[src/rtl/branch_predictor.sv]
// Direct-mapped branch target buffer with 2-bit saturating counters.
// Fetch lookup is combinational; decode resolves branches, redirects on mispredict and trains.
module branch_predictor #(
  parameter int unsigned ENTRIES = 16
) (
  input  logic        clk,
  input  logic        rst_n,
  input  logic [31:0] PCF,
  output logic        PredTakenF,
  output logic [31:0] PredTargetF,
  input  logic [31:0] PCD,
  input  logic [31:0] PCPlus4D,
  input  logic        IsBranchD,
  input  logic        BranchD,
  input  logic [31:0] PCBranchD,
  input  logic        PredTakenD,
  input  logic        StallD,
  output logic        RedirectF,
  output logic [31:0] RedirectPCF,
  output logic [31:0] BranchCnt,
  output logic [31:0] MissCnt
);

  localparam int unsigned IDX = $clog2(ENTRIES);
  localparam int unsigned TW  = 30 - IDX;

  logic          r_valid  [ENTRIES];
  logic [TW-1:0] r_tag    [ENTRIES];
  logic [31:0]   r_target [ENTRIES];
  logic [1:0]    r_ctr    [ENTRIES];
  logic [31:0]   r_branch_cnt;
  logic [31:0]   r_miss_cnt;

  logic [IDX-1:0] w_idx_f;
  logic [TW-1:0]  w_tag_f;
  logic           w_hit_f;
  logic [IDX-1:0] w_idx_d;
  logic [TW-1:0]  w_tag_d;
  logic           w_hit_d;
  logic           w_resolve;
  logic [1:0]     w_ctr_d;
  logic [1:0]     w_ctr_next;
  logic           w_unused_pc_lsb;

  assign w_unused_pc_lsb = ^{PCF[1:0], PCD[1:0]};

  // Fetch-side lookup
  assign w_idx_f     = PCF[IDX+1:2];
  assign w_tag_f     = PCF[31:IDX+2];
  assign w_hit_f     = r_valid[w_idx_f] && (r_tag[w_idx_f] == w_tag_f);
  assign PredTakenF  = w_hit_f && r_ctr[w_idx_f][1];
  assign PredTargetF = PredTakenF ? r_target[w_idx_f] : PCF + 32'd4;

  // Decode-side resolution
  assign w_idx_d     = PCD[IDX+1:2];
  assign w_tag_d     = PCD[31:IDX+2];
  assign w_hit_d     = r_valid[w_idx_d] && (r_tag[w_idx_d] == w_tag_d);
  assign w_resolve   = IsBranchD && !StallD;
  assign RedirectF   = w_resolve && (BranchD != PredTakenD);
  assign RedirectPCF = BranchD ? PCBranchD : PCPlus4D;
  assign w_ctr_d     = r_ctr[w_idx_d];

  always_comb begin
    w_ctr_next = w_ctr_d;
    if (BranchD) begin
      if (w_ctr_d != 2'b11) w_ctr_next = w_ctr_d + 2'b01;
    end else begin
      if (w_ctr_d != 2'b00) w_ctr_next = w_ctr_d - 2'b01;
    end
  end

  always_ff @(posedge clk or negedge rst_n) begin
    if (!rst_n) begin
      for (int i = 0; i < int'(ENTRIES); i++) begin
        r_valid[i] <= 1'b0;
        r_ctr[i]   <= 2'b01;
      end
      r_branch_cnt <= 32'd0;
      r_miss_cnt   <= 32'd0;
    end else if (w_resolve) begin
      r_branch_cnt <= r_branch_cnt + 32'd1;
      if (RedirectF) r_miss_cnt <= r_miss_cnt + 32'd1;
      if (w_hit_d) begin
        r_ctr[w_idx_d] <= w_ctr_next;
      end else if (BranchD) begin
        r_valid[w_idx_d] <= 1'b1;
        r_ctr[w_idx_d]   <= 2'b10;
      end
    end
  end

  // Tag/target need no reset: they are only observed through a set valid bit.
  always_ff @(posedge clk) begin
    if (w_resolve && BranchD) begin
      r_tag[w_idx_d]    <= w_tag_d;
      r_target[w_idx_d] <= PCBranchD;
    end
  end

  assign BranchCnt = r_branch_cnt;
  assign MissCnt   = r_miss_cnt;

endmodule
[config.mk]
export PLATFORM = ihp-sg13g2
export DESIGN_NAME = branch_predictor
export DESIGN_NICKNAME = d
export VERILOG_FILES = /design/src/rtl/branch_predictor.sv
export SDC_FILE = /design/constraint.sdc
export NUM_CORES = 1
export LEC_CHECK = 0
export ABC_AREA = 0
export BUFFER_PORTS_ARGS = -buffer_cell sg13g2_buf_2
export CAP_MARGIN = 20
export CORE_MARGIN = 20
export CORE_UTILIZATION = 55
export CTS_BUF_LIST = sg13g2_buf_4 sg13g2_buf_8
export DETAILED_ROUTE_END_ITERATION = 16
export GPL_TIMING_DRIVEN = 0
export PLACE_DENSITY = 0.76
export SLEW_MARGIN = 5
export SYNTH_ARGS = -nofsm -noshare
export SYNTH_HDL_FRONTEND = slang
export SYNTH_SLANG_ARGS = --single-unit
[constraint.sdc]
create_clock -name clk -period 3.55 [get_ports clk]
set_clock_uncertainty 0.1 [all_clocks]
set_input_delay 0.355 -clock clk [delete_from_list [all_inputs] [get_ports clk]]
set_output_delay 0.355 -clock clk [all_outputs]
set_load 0.02 [all_outputs]
==> results of run 1 <==
-- synthesized netlist by cell type (22+ instances only) --
master    count
nand2b_1     67
buf_4        38
mux4_1      384
nor2_1       66
nand4_1      31
buf_1       294
nand2_1     100
o21ai_1      48
mux2_1     1055
buf_8        22
xor2_1       38
nand3_1      63
a22oi_1      57
xnor2_1     101
dfrbpq_1   1040
buf_2        77
inv_1        63
-- worst max-delay path: stages --
cell and delay, ns:
buf_4 0.08, buf_1 0.19, buf_4 0.19, buf_1 0.34, buf_2 0.22, buf_1 0.30, nand2_1 0.12, buf_2 0.12
buf_1 0.22, nor2_1 0.09, buf_1 0.30, buf_2 0.24, buf_1 0.38, buf_2 0.27, buf_2 0.27, mux2_1 0.21
-- per-layer routing --
layer | vias to the layer above | share of wire | track usage
Metal1 | 17100 | - | -
Metal2 | 17300 | 0.47 | 0.336
Metal3 | 1494 | 0.45 | 0.248
Metal4 | 135 | 0.060 | 0.0152
Metal5 | - | 0.014 | 0.00585
-- flip-flops by register name, summed over array words and instances, names as in the netlist --
| register | count |
|---|---|
| r_valid | 16 |
| r_ctr | 32 |
| BranchCnt | 32 |
| MissCnt | 32 |
| r_tag | 416 |
| r_target | 512 |
-- layout make-up --
| cell class | count | area share |
|---|---|---|
| flip-flops and latches | 1040 | 0.455 |
| multi-input cells | 2148 | 0.367 |
| tie cells | 928 | 0.0601 |
| repair buffers | 515 | 0.0408 |
| clock buffers | 181 | 0.0381 |
| plain buffers | 431 | 0.0356 |
| inverters | 65 | 0.00321 |
| diodes | 2 | 0.0000972 |
-- through the flow --
step                      setup TNS [ns]   util  total power (W)  instances  setup slack (ns)
after global placement                 0  0.603           0.0216       4796           0.00680
after global routing              -0.194  0.644           0.0293       5309           -0.0617
after floorplan                        0      -           0.0207       4612              1.02
after detailed placement         -505.06  0.616           0.0218       5112             -1.27
final                             -0.997  0.644           0.0286       5310           -0.0968
after CTS                              0  0.643           0.0285       5299           0.00724
-- what timing repair did --
item,in CTS,in global routing
gates cloned,0,0
pin swaps,2,2
hold endpoints to repair,5,20
hold buffers,5,7
setup endpoints to repair,397,118
gates resized for setup,99,35
setup buffers,1,2
-- kinds of logic after synthesis --
family / after synthesis
xor gates and xnor gates: 139
AOI/OAI and AO/OA: 138
buffers and inverters: 496
other: 1
muxes: 1439
and+or+nand+nor: 432
DFF: 1040
-- worst min-delay path by stage --
stage | from | endpoint | slack, ns | cells past startpoint
after detailed placement | MissCnt[31] | MissCnt[31] | 0.17 | 1
final | PCBranchD[14] | r_target[11][14] | 0.09 | 2
after global placement | MissCnt[31] | MissCnt[31] | 0.17 | 1
after floorplan | r_ctr[12] | r_ctr[12] | 0.16 | 2
after global routing | PCBranchD[14] | r_target[15][14] | 0.002 | 2
after CTS | PCBranchD[12] | r_target[11][12] | 0.005 | 2
-- placed cells by master (no fill, tap or decap), types with 59 or more instances in the layout --
cell type	instances
buf_1	530
inv_1	62
nand2b_1	67
tiehi	928
dfrbpq_1	1040
mux4_1	384
xnor2_1	101
buf_8	217
nor2_1	66
buf_4	59
nand3_1	63
nand2_1	100
mux2_1	1054
buf_2	309
-- power groups by stage --
stage | Combinational (W) | Clock (W) | Sequential, W
finish | 0.00335 | 0.00688 | 0.0184
global route | 0.00353 | 0.00724 | 0.0185
CTS | 0.00329 | 0.00681 | 0.0184
detailed placement | 0.00325 | 0 | 0.0185
global placement | 0.00311 | 0 | 0.0185
floorplan | 0.00235 | 0 | 0.0183
==> impl_metrics.json, run 1 <==
{
  "status": "finished, violations left",
  "violations": "max-fanout violations, negative setup slack",
  "via_per_inst": 6.78,
  "grt_usage": 0.149,
  "metal2Wirelength_mm": 118,
  "end_kind": "register",
  "period_share": 1.03,
  "die-width_um": 459,
  "rows": 110,
  "synth.area.mux_share": 0.351,
  "powerDensity_mw_per_mm2": 256,
  "peakVddDrop_v": 0.00709,
  "ys_ff_latch": 1040,
  "nFillCells": 7769,
  "drt_pass1_iterations": 5,
  "worstSetupPathType": "primary input to register",
  "path_max_fanout": 8,
  "crit_path_start": "PCD[5]",
  "worst_pin_slew_ns": 0.655,
  "num_io_pins": 264,
  "drv_fanout": 1,
  "fmax_ghz": 0.274,
  "p_leak_nw": 4620,
  "placed_area_mm2": 0.107,
  "r2r_slack_ns": 1.03,
  "crit_end": "r_tag[14][23]",
  "multiInputGateArea_mm2": 0.0411,
  "yosys.area_share.simple": 0.0407,
  "synth.distinct_cells": 36,
  "synthXorXnorAreaFrac": 0.0209,
  "core-area_mm2": 0.174,
  "finalWirelength_mm": 249,
  "clkSinkCount": 1040,
  "metal3_length_mm": 113,
  "switching_share": 0.183,
  "min_path_type": "primary input to register",
  "vias": 36000,
  "grt_pass1_wl_mm": 340,
  "antenna_found_initial": 5,
  "synthFlopType": "dfrbpq_1",
  "cts_max_path_buffers": 4,
  "synth_top_cell_by_area": "dfrbpq_1",
  "clockRootBuffer": "buf_8",
  "syn_area_mm2": 0.0963,
  "drc_errors": 0,
  "grt_pass1_vias": 36700,
  "hpwl_mm": 195,
  "yosysTopAreaCellShare": 0.529,
  "final_hold_viol_count": 0,
  "ys_seq_area_frac": 0.529,
  "start_util": 0.554,
  "layout_setup_ws_ns": -0.0968,
  "yosys_warnings": 1,
  "cp-start-kind": "primary input",
  "place.gp.congestion": 0.551,
  "maxSlewViolCount": 0,
  "required_ns": 3.79,
  "p_sw_w": 0.00525,
  "r2r-end": "r_ctr[14]",
  "p_int_w": 0.0234,
  "clkPwrFrac": 0.240,
  "port_buffers": 184,
  "comb_power_share": 0.117,
  "arrival_ns": 3.89,
  "finalSetupViolCount": 25,
  "cts_tree": "done",
  "die-area_mm2": 0.210,
  "max_cap_viol_count": 0,
  "drive_gt1_frac": 0.114,
  "seqCellArea_mm2": 0.0509,
  "slew_headroom": 0.739,
  "overflow": 0,
  "synth.area.top_cells": "dfrbpq_1 53%, mux2_1 20%, mux4_1 15%, buf_1 2.2%, xnor2_1 1.5%",
  "wl_per_cell_um": 46.8,
  "drt_iter0_markers": 2689,
  "synth_comb_area_leader": "multiplexers",
  "ant_nets": 0,
  "synth.avg_cell_area_um2": 26.1,
  "htree_levels": 5,
  "rr_worst_depth": 13,
  "nNetsFinal": 5442,
  "die_h_um": 459,
  "fin_crit_ns": 3.65,
  "p_seq_frac": 0.643,
  "synthToLayoutAreaGrowth_pct": 16.3,
  "timing.hold.ws_ns": 0.0893,
  "wl_metal4_mm": 15.0,
  "cts_buffers": 179,
  "synth-compound-area-share": 0.0146,
  "postLayoutCellArea_mm2": 0.112,
  "netlist_instances": 3685,
  "rr_startpoint": "r_tag[11][4]",
  "clk_latency_ns": 0.47,
  "grt_max_degree": 17,
  "taps": 0,
  "clk_pin_slew_ns": 0.03
}
(Power assumes the default switching activity.)
==> run 2: changes to the inputs <==
--- a/config.mk
+++ b/config.mk
@@ -13,7 +13,8 @@
 export CTS_BUF_LIST = sg13g2_buf_4 sg13g2_buf_8
 export DETAILED_ROUTE_END_ITERATION = 16
 export GPL_TIMING_DRIVEN = 0
-export PLACE_DENSITY = 0.76
+export MAX_ROUTING_LAYER = Metal4
+export PLACE_DENSITY = 0.79
 export SLEW_MARGIN = 5
 export SYNTH_ARGS = -nofsm -noshare
 export SYNTH_HDL_FRONTEND = slang
==> constraint.sdc (replaced) <==
create_clock -name clk -period 3.3 [get_ports clk]
set_clock_uncertainty 0.1 [all_clocks]
set_input_delay 0.33 -clock clk [delete_from_list [all_inputs] [get_ports clk]]
set_output_delay 0.33 -clock clk [all_outputs]
set_load 0.02 [all_outputs]
==> run 2 against run 1 <==
Net effect: the run still ends with max-fanout violations, negative setup slack unresolved; core utilization rose by 0.34 points; sequential power rose by 8%; sequential share of layout area fell by 0.24 points; flip-flop and latch count unchanged; clock power increased by 8.1%; critical endpoint is now r_tag[2][20]; highest routed layer is now Metal4; wire length shrank 1.0%.
==> impl_metrics.json, run 2 (synthesis gave the netlist of run 1 again) <==
{
  "drv_fanout": 1,
  "clkPwrFrac": 0.241,
  "start_util": 0.554,
  "ant_nets": 0,
  "required_ns": 3.54,
  "wl_per_cell_um": 46.1,
  "overflow": 0,
  "grt_pass1_vias": 37100,
  "place.gp.congestion": 0.702,
  "switching_share": 0.183,
  "taps": 0,
  "max_cap_viol_count": 0,
  "powerDensity_mw_per_mm2": 274,
  "status": "finished, violations left",
  "worstSetupPathType": "primary input to register",
  "min_path_type": "primary input to register",
  "cts_tree": "done",
  "grt_pass1_wl_mm": 340,
  "drc_errors": 0,
  "p_sw_w": 0.00566,
  "synthToLayoutAreaGrowth_pct": 16.9,
  "nNetsFinal": 5462,
  "num_io_pins": 264,
  "vias": 36100,
  "period_share": 1.01,
  "drt_iter0_markers": 2765,
  "die-width_um": 459,
  "largest-register": "r_target",
  "p_seq_frac": 0.641,
  "antenna_found_initial": 1,
  "finalWirelength_mm": 246,
  "largest_register_ffs": 512,
  "cp-start-kind": "primary input",
  "final_core_util": 0.648,
  "hpwl_mm": 194,
  "clk_pin_slew_ns": 0.03,
  "layout_common_cells": "1048 x mux2_1, 1040 x dfrbpq_1, 928 x tiehi, 501 x buf_1, 384 x mux4_1",
  "slew_headroom": 0.782,
  "core-area_mm2": 0.174,
  "worst_pin_slew_ns": 0.547,
  "grt_max_degree": 17,
  "via_per_inst": 6.77,
  "htree_levels": 5,
  "grt_usage": 0.203,
  "clk_latency_ns": 0.48,
  "port_buffers": 184,
  "drt_pass1_iterations": 6,
  "fin_crit_ns": 3.32,
  "fmax_ghz": 0.301,
  "cts_max_path_buffers": 4,
  "comb_power_share": 0.118,
  "clockRootBuffer": "buf_8",
  "p_int_w": 0.0252,
  "end_kind": "register",
  "rows": 110,
  "final_common_cell": "mux2_1",
  "finalSetupViolCount": 10,
  "tns_ns": -0.0919,
  "peakVddDrop_v": 0.00474,
  "arrival_ns": 3.56,
  "place_ws_ns": -1.42,
  "drive_gt1_frac": 0.122,
  "layout_setup_ws_ns": -0.0237,
  "final_hold_viol_count": 0,
  "path_max_fanout": 8,
  "die_h_um": 459,
  "violations": "max-fanout violations, negative setup slack",
  "clkSinkCount": 1040,
  "maxSlewViolCount": 0,
  "cts_buffers": 180,
  "p_leak_nw": 4590,
  "biggestRegsByFlops": "r_target: 512 flops, r_tag: 416 flops",
  "die-area_mm2": 0.210
}
[run 2: cell count changes in the layout (fill, tap and decap cells not counted), moves of 6 or more]
| cell | previous run | this run |
|---|---|---|
| buf_1 | 530 | 501 |
| dlygate4sd3_1 | 12 | 27 |
| buf_2 | 309 | 323 |
| buf_4 | 59 | 72 |
| buf_8 | 217 | 225 |
| mux2_1 | 1054 | 1048 |
| mux2_2 | 1 | 7 |
[run 2: stage by stage]
stage	cell area, um2	total power, W	hold WS, ns	cells
floorplan	103000	0.0222	0.163	4612
global placement	105000	0.0232	0.170	4796
detailed placement	107000	0.0234	0.175	5112
CTS	112000	0.0307	0.000742	5320
global route	113000	0.0316	0.00234	5333
finish	113000	0.0309	0.0661	5333
[run 2: what timing repair did]
item,4_1_cts,5_1_grt
hold buffers,20,7
setup endpoints to repair,766,175
endpoints found under the hold margin,86,19
pin swaps,4,5
setup buffers,2,5
gates cloned,0,0
gates resized for setup,152,47
[run 2: final timing paths]
path / from / slack [ns] / endpoint / depth (start not counted)
worst max register to register: r_tag[2][4] / 0.72 / r_ctr[12] / 13
worst min-delay path: PCBranchD[15] / 0.07 / r_target[10][15] / 2
min in group asynchronous: rst_n / 0.12 / r_ctr[17] / 2
worst max-delay path: PCD[2] / -0.02 / r_tag[2][20] / 19
max in group asynchronous: rst_n / 2.00 / MissCnt[0] / 6
worst min register to register: BranchCnt[31] / 0.19 / BranchCnt[31] / 1
[run 2: layer usage]
metal	vias up	GRT usage	routed length [um]
Metal1	17200	-	-
Metal2	17500	0.340	118000
Metal3	1437	0.252	115000
Metal4	0	0.00686	13200
Metal5	-	-	0
[run 2: area by class of cell]
cell class,count,area [um2]
Fill cell,7739,61300
Sequential cell,1040,50900
Multi-Input combinational cell,2148,41200
Tie cell,928,6740
Timing Repair Buffer,534,5010
Clock buffer,183,4320
Buffer,431,4030
Inverter,65,359
Clock inverter,3,23.6
Antenna cell,1,5.44
[run 2: power by group through the flow]
stage	sequential, W	clock (W)	combinational, W
2_1_floorplan	0.0197	0	0.00252
3_3_place_gp	0.0199	0	0.00333
3_5_place_dp	0.0199	0	0.00349
4_1_cts	0.0198	0.00736	0.00355
5_1_grt	0.0199	0.00783	0.00383
6_report	0.0198	0.00744	0.00364
[run 2: worst max-delay path, cell delays in order]
cell and delay [ns]:
buf_8 0.07, buf_8 0.08, buf_2 0.17, buf_8 0.13, buf_4 0.15, buf_8 0.12, buf_2 0.17, buf_4 0.13
buf_1 0.17, nor2_1 0.12, nand3_1 0.16, buf_1 0.14, nor2_1 0.06, buf_1 0.27, buf_2 0.20, buf_1 0.30
buf_2 0.26, buf_2 0.28, mux2_1 0.22
==> run 3: changes to the inputs <==
==> constraint.sdc (replaced) <==
create_clock -name clk -period 3.3 [get_ports clk]
set_clock_uncertainty 0.1 [all_clocks]
set_input_delay 0.165 -clock clk [delete_from_list [all_inputs] [get_ports clk]]
set_output_delay 0.165 -clock clk [all_outputs]
set_load 0.02 [all_outputs]
==> run 3 against run 2 <==
Net effect: the flow still finishes with violations (max-fanout violations, negative setup slack); sequential power hardly changed; via count up 0.71%; register-to-register slack got worse by 0.03 ns; critical path depth stayed put; maximum frequency decreased by 0.36%; non-clock buffer count rose by 23; clock power about the same; global-route usage about the same; flip-flop and latch count stayed put; critical path type unchanged; wire length about the same; die area did not move.
==> impl_metrics.json, run 3 (synthesis gave the netlist of run 1 again) <==
{
  "use_metal2": 0.340,
  "p_leak_nw": 4580,
  "biggestRegsByFlops": "r_target: 512 flops, r_tag: 416 flops",
  "layout_setup_ws_ns": -0.0357,
  "end_kind": "register",
  "final_cell_count_no_fill": 5356,
  "cts_max_path_buffers": 4,
  "clockRootBuffer": "buf_8",
  "grt_max_degree": 17,
  "grt_pass1_wl_mm": 341,
  "vias": 36400,
  "postLayoutCellArea_mm2": 0.113,
  "place_ws_ns": -1.26,
  "taps": 0,
  "ant_nets": 0,
  "drt_pass1_iterations": 5,
  "worstSetupPathType": "primary input to register",
  "crit_path_cell_trace": "buf_4 -> buf_1 -> buf_4 -> buf_2 -> buf_2 -> buf_1 -> buf_4 -> buf_1 -> a21oi_1 -> nor4_1 -> a21o_1 -> and4_1 -> and4_1 -> buf_4 -> nor2b_1 -> buf_2 -> buf_8 -> buf_1 -> a22oi_1",
  "fin_crit_ns": 3.34,
  "slowest_stage": "buf_1",
  "htree_levels": 5,
  "rows": 110,
  "grt_pass1_vias": 37300,
  "die-area_mm2": 0.210,
  "gr-max-usage-layer": "Metal2",
  "nNetsFinal": 5485,
  "grt_usage": 0.204,
  "overflow": 0,
  "clk_pin_slew_ns": 0.03,
  "drv_fanout": 1,
  "port_buffers": 184,
  "synthToLayoutAreaGrowth_pct": 16.9,
  "placed_area_mm2": 0.107,
  "powerDensity_mw_per_mm2": 274,
  "use_metal3": 0.252,
  "slew_headroom": 0.739,
  "num_io_pins": 264,
  "violations": "max-fanout violations, negative setup slack",
  "core-area_mm2": 0.174,
  "final_hold_viol_count": 0,
  "finalSetupViolCount": 34,
  "path_max_fanout": 8,
  "largest-register": "r_target",
  "cts_tree": "done",
  "cpPeakStageDelay_ns": 0.32,
  "cts_buffers": 180,
  "min_path_type": "primary input to register",
  "layout_common_cells": "1054 x mux2_1, 1040 x dfrbpq_1, 928 x tiehi, 522 x buf_1, 384 x mux4_1",
  "hpwl_mm": 194,
  "placed_cells": 5112,
  "antenna_found_initial": 1,
  "drive_gt1_frac": 0.115,
  "max_cap_viol_count": 0,
  "drc_errors": 0,
  "arrival_ns": 3.57,
  "status": "finished, violations left",
  "die_h_um": 459,
  "peakVddDrop_v": 0.00534,
  "largest_register_ffs": 512,
  "final_common_cell": "mux2_1",
  "p_total_w": 0.0309,
  "drt_iter0_markers": 2970,
  "die-width_um": 459,
  "clk_latency_ns": 0.47,
  "place.gp.congestion": 0.702,
  "via_per_inst": 6.79,
  "start_util": 0.554,
  "cp-start-kind": "primary input",
  "metal4_usage": 0.00722,
  "finalWirelength_mm": 246,
  "fmax_ghz": 0.300,
  "period_share": 1.01,
  "wl_per_cell_um": 45.9,
  "clkSinkCount": 1040,
  "required_ns": 3.53,
  "maxSlewViolCount": 0,
  "worst_pin_slew_ns": 0.654
}
[run 3: critical path: cells and delay by family]
family                 cells  cell delay (ns)
AND/OR/NAND/NOR            4             0.64
buffers and inverters     12             2.28
AO/OA/AOI/OAI              3             0.45
[run 3: path summary, 6_finish.rpt]
| kind | start | end | slack [ns] | cells after the start |
|---|---|---|---|---|
| worst min-delay path | PCD[18] | r_tag[14][12] | 0.08 | 3 |
| worst min register to register | BranchCnt[31] | BranchCnt[31] | 0.19 | 1 |
| worst max-delay path | PCD[5] | r_ctr[28] | -0.04 | 19 |
| max in group asynchronous | rst_n | MissCnt[0] | 1.78 | 7 |
| worst max register to register | r_tag[2][4] | r_ctr[28] | 0.69 | 13 |
| min in group asynchronous | rst_n | r_ctr[17] | 0.34 | 3 |
[run 3: stage by stage]
stage / util / hold WS [ns] / setup TNS [ns]
6_report: 0.648 / 0.0777 / -0.600
5_1_grt: 0.648 / 0.000475 / -0.00833
4_1_cts: 0.647 / 0.0119 / 0
3_5_place_dp: 0.616 / 0.175 / -558.14
3_3_place_gp: 0.603 / 0.170 / 0
2_1_floorplan: - / 0.162 / 0
[run 3: layout make-up]
cell class | instances | area [um2]
Fill cell | 7756 | 61200
Clock inverter | 3 | 23.6
Sequential cell | 1040 | 50900
Buffer | 431 | 3950
Timing Repair Buffer | 557 | 5190
Tie cell | 928 | 6740
Inverter | 65 | 359
Multi-Input combinational cell | 2148 | 41100
Clock buffer | 183 | 4320
Antenna cell | 1 | 5.44
[run 3: report_power, final]
group	internal (W)	switching, W
clock network	0.00410	0.00333
registers	0.0191	0.000700
logic	0.00202	0.00163
[run 3: metal layers]
metal,share of wire,wire length (um),vias up
Metal4,0.053,13100,0
Metal5,0,0,-
Metal3,0.47,115000,1433
Metal2,0.48,118000,17700
Metal1,-,-,17200
[run 3: timing repair]
action / CTS / global route
setup endpoints to repair: 524 / 191
pin swaps: 0 / 3
endpoints found under the hold margin: 375 / 0
hold buffers: 56 / 0
setup buffers: 0 / 1
resized for setup: 81 / 39
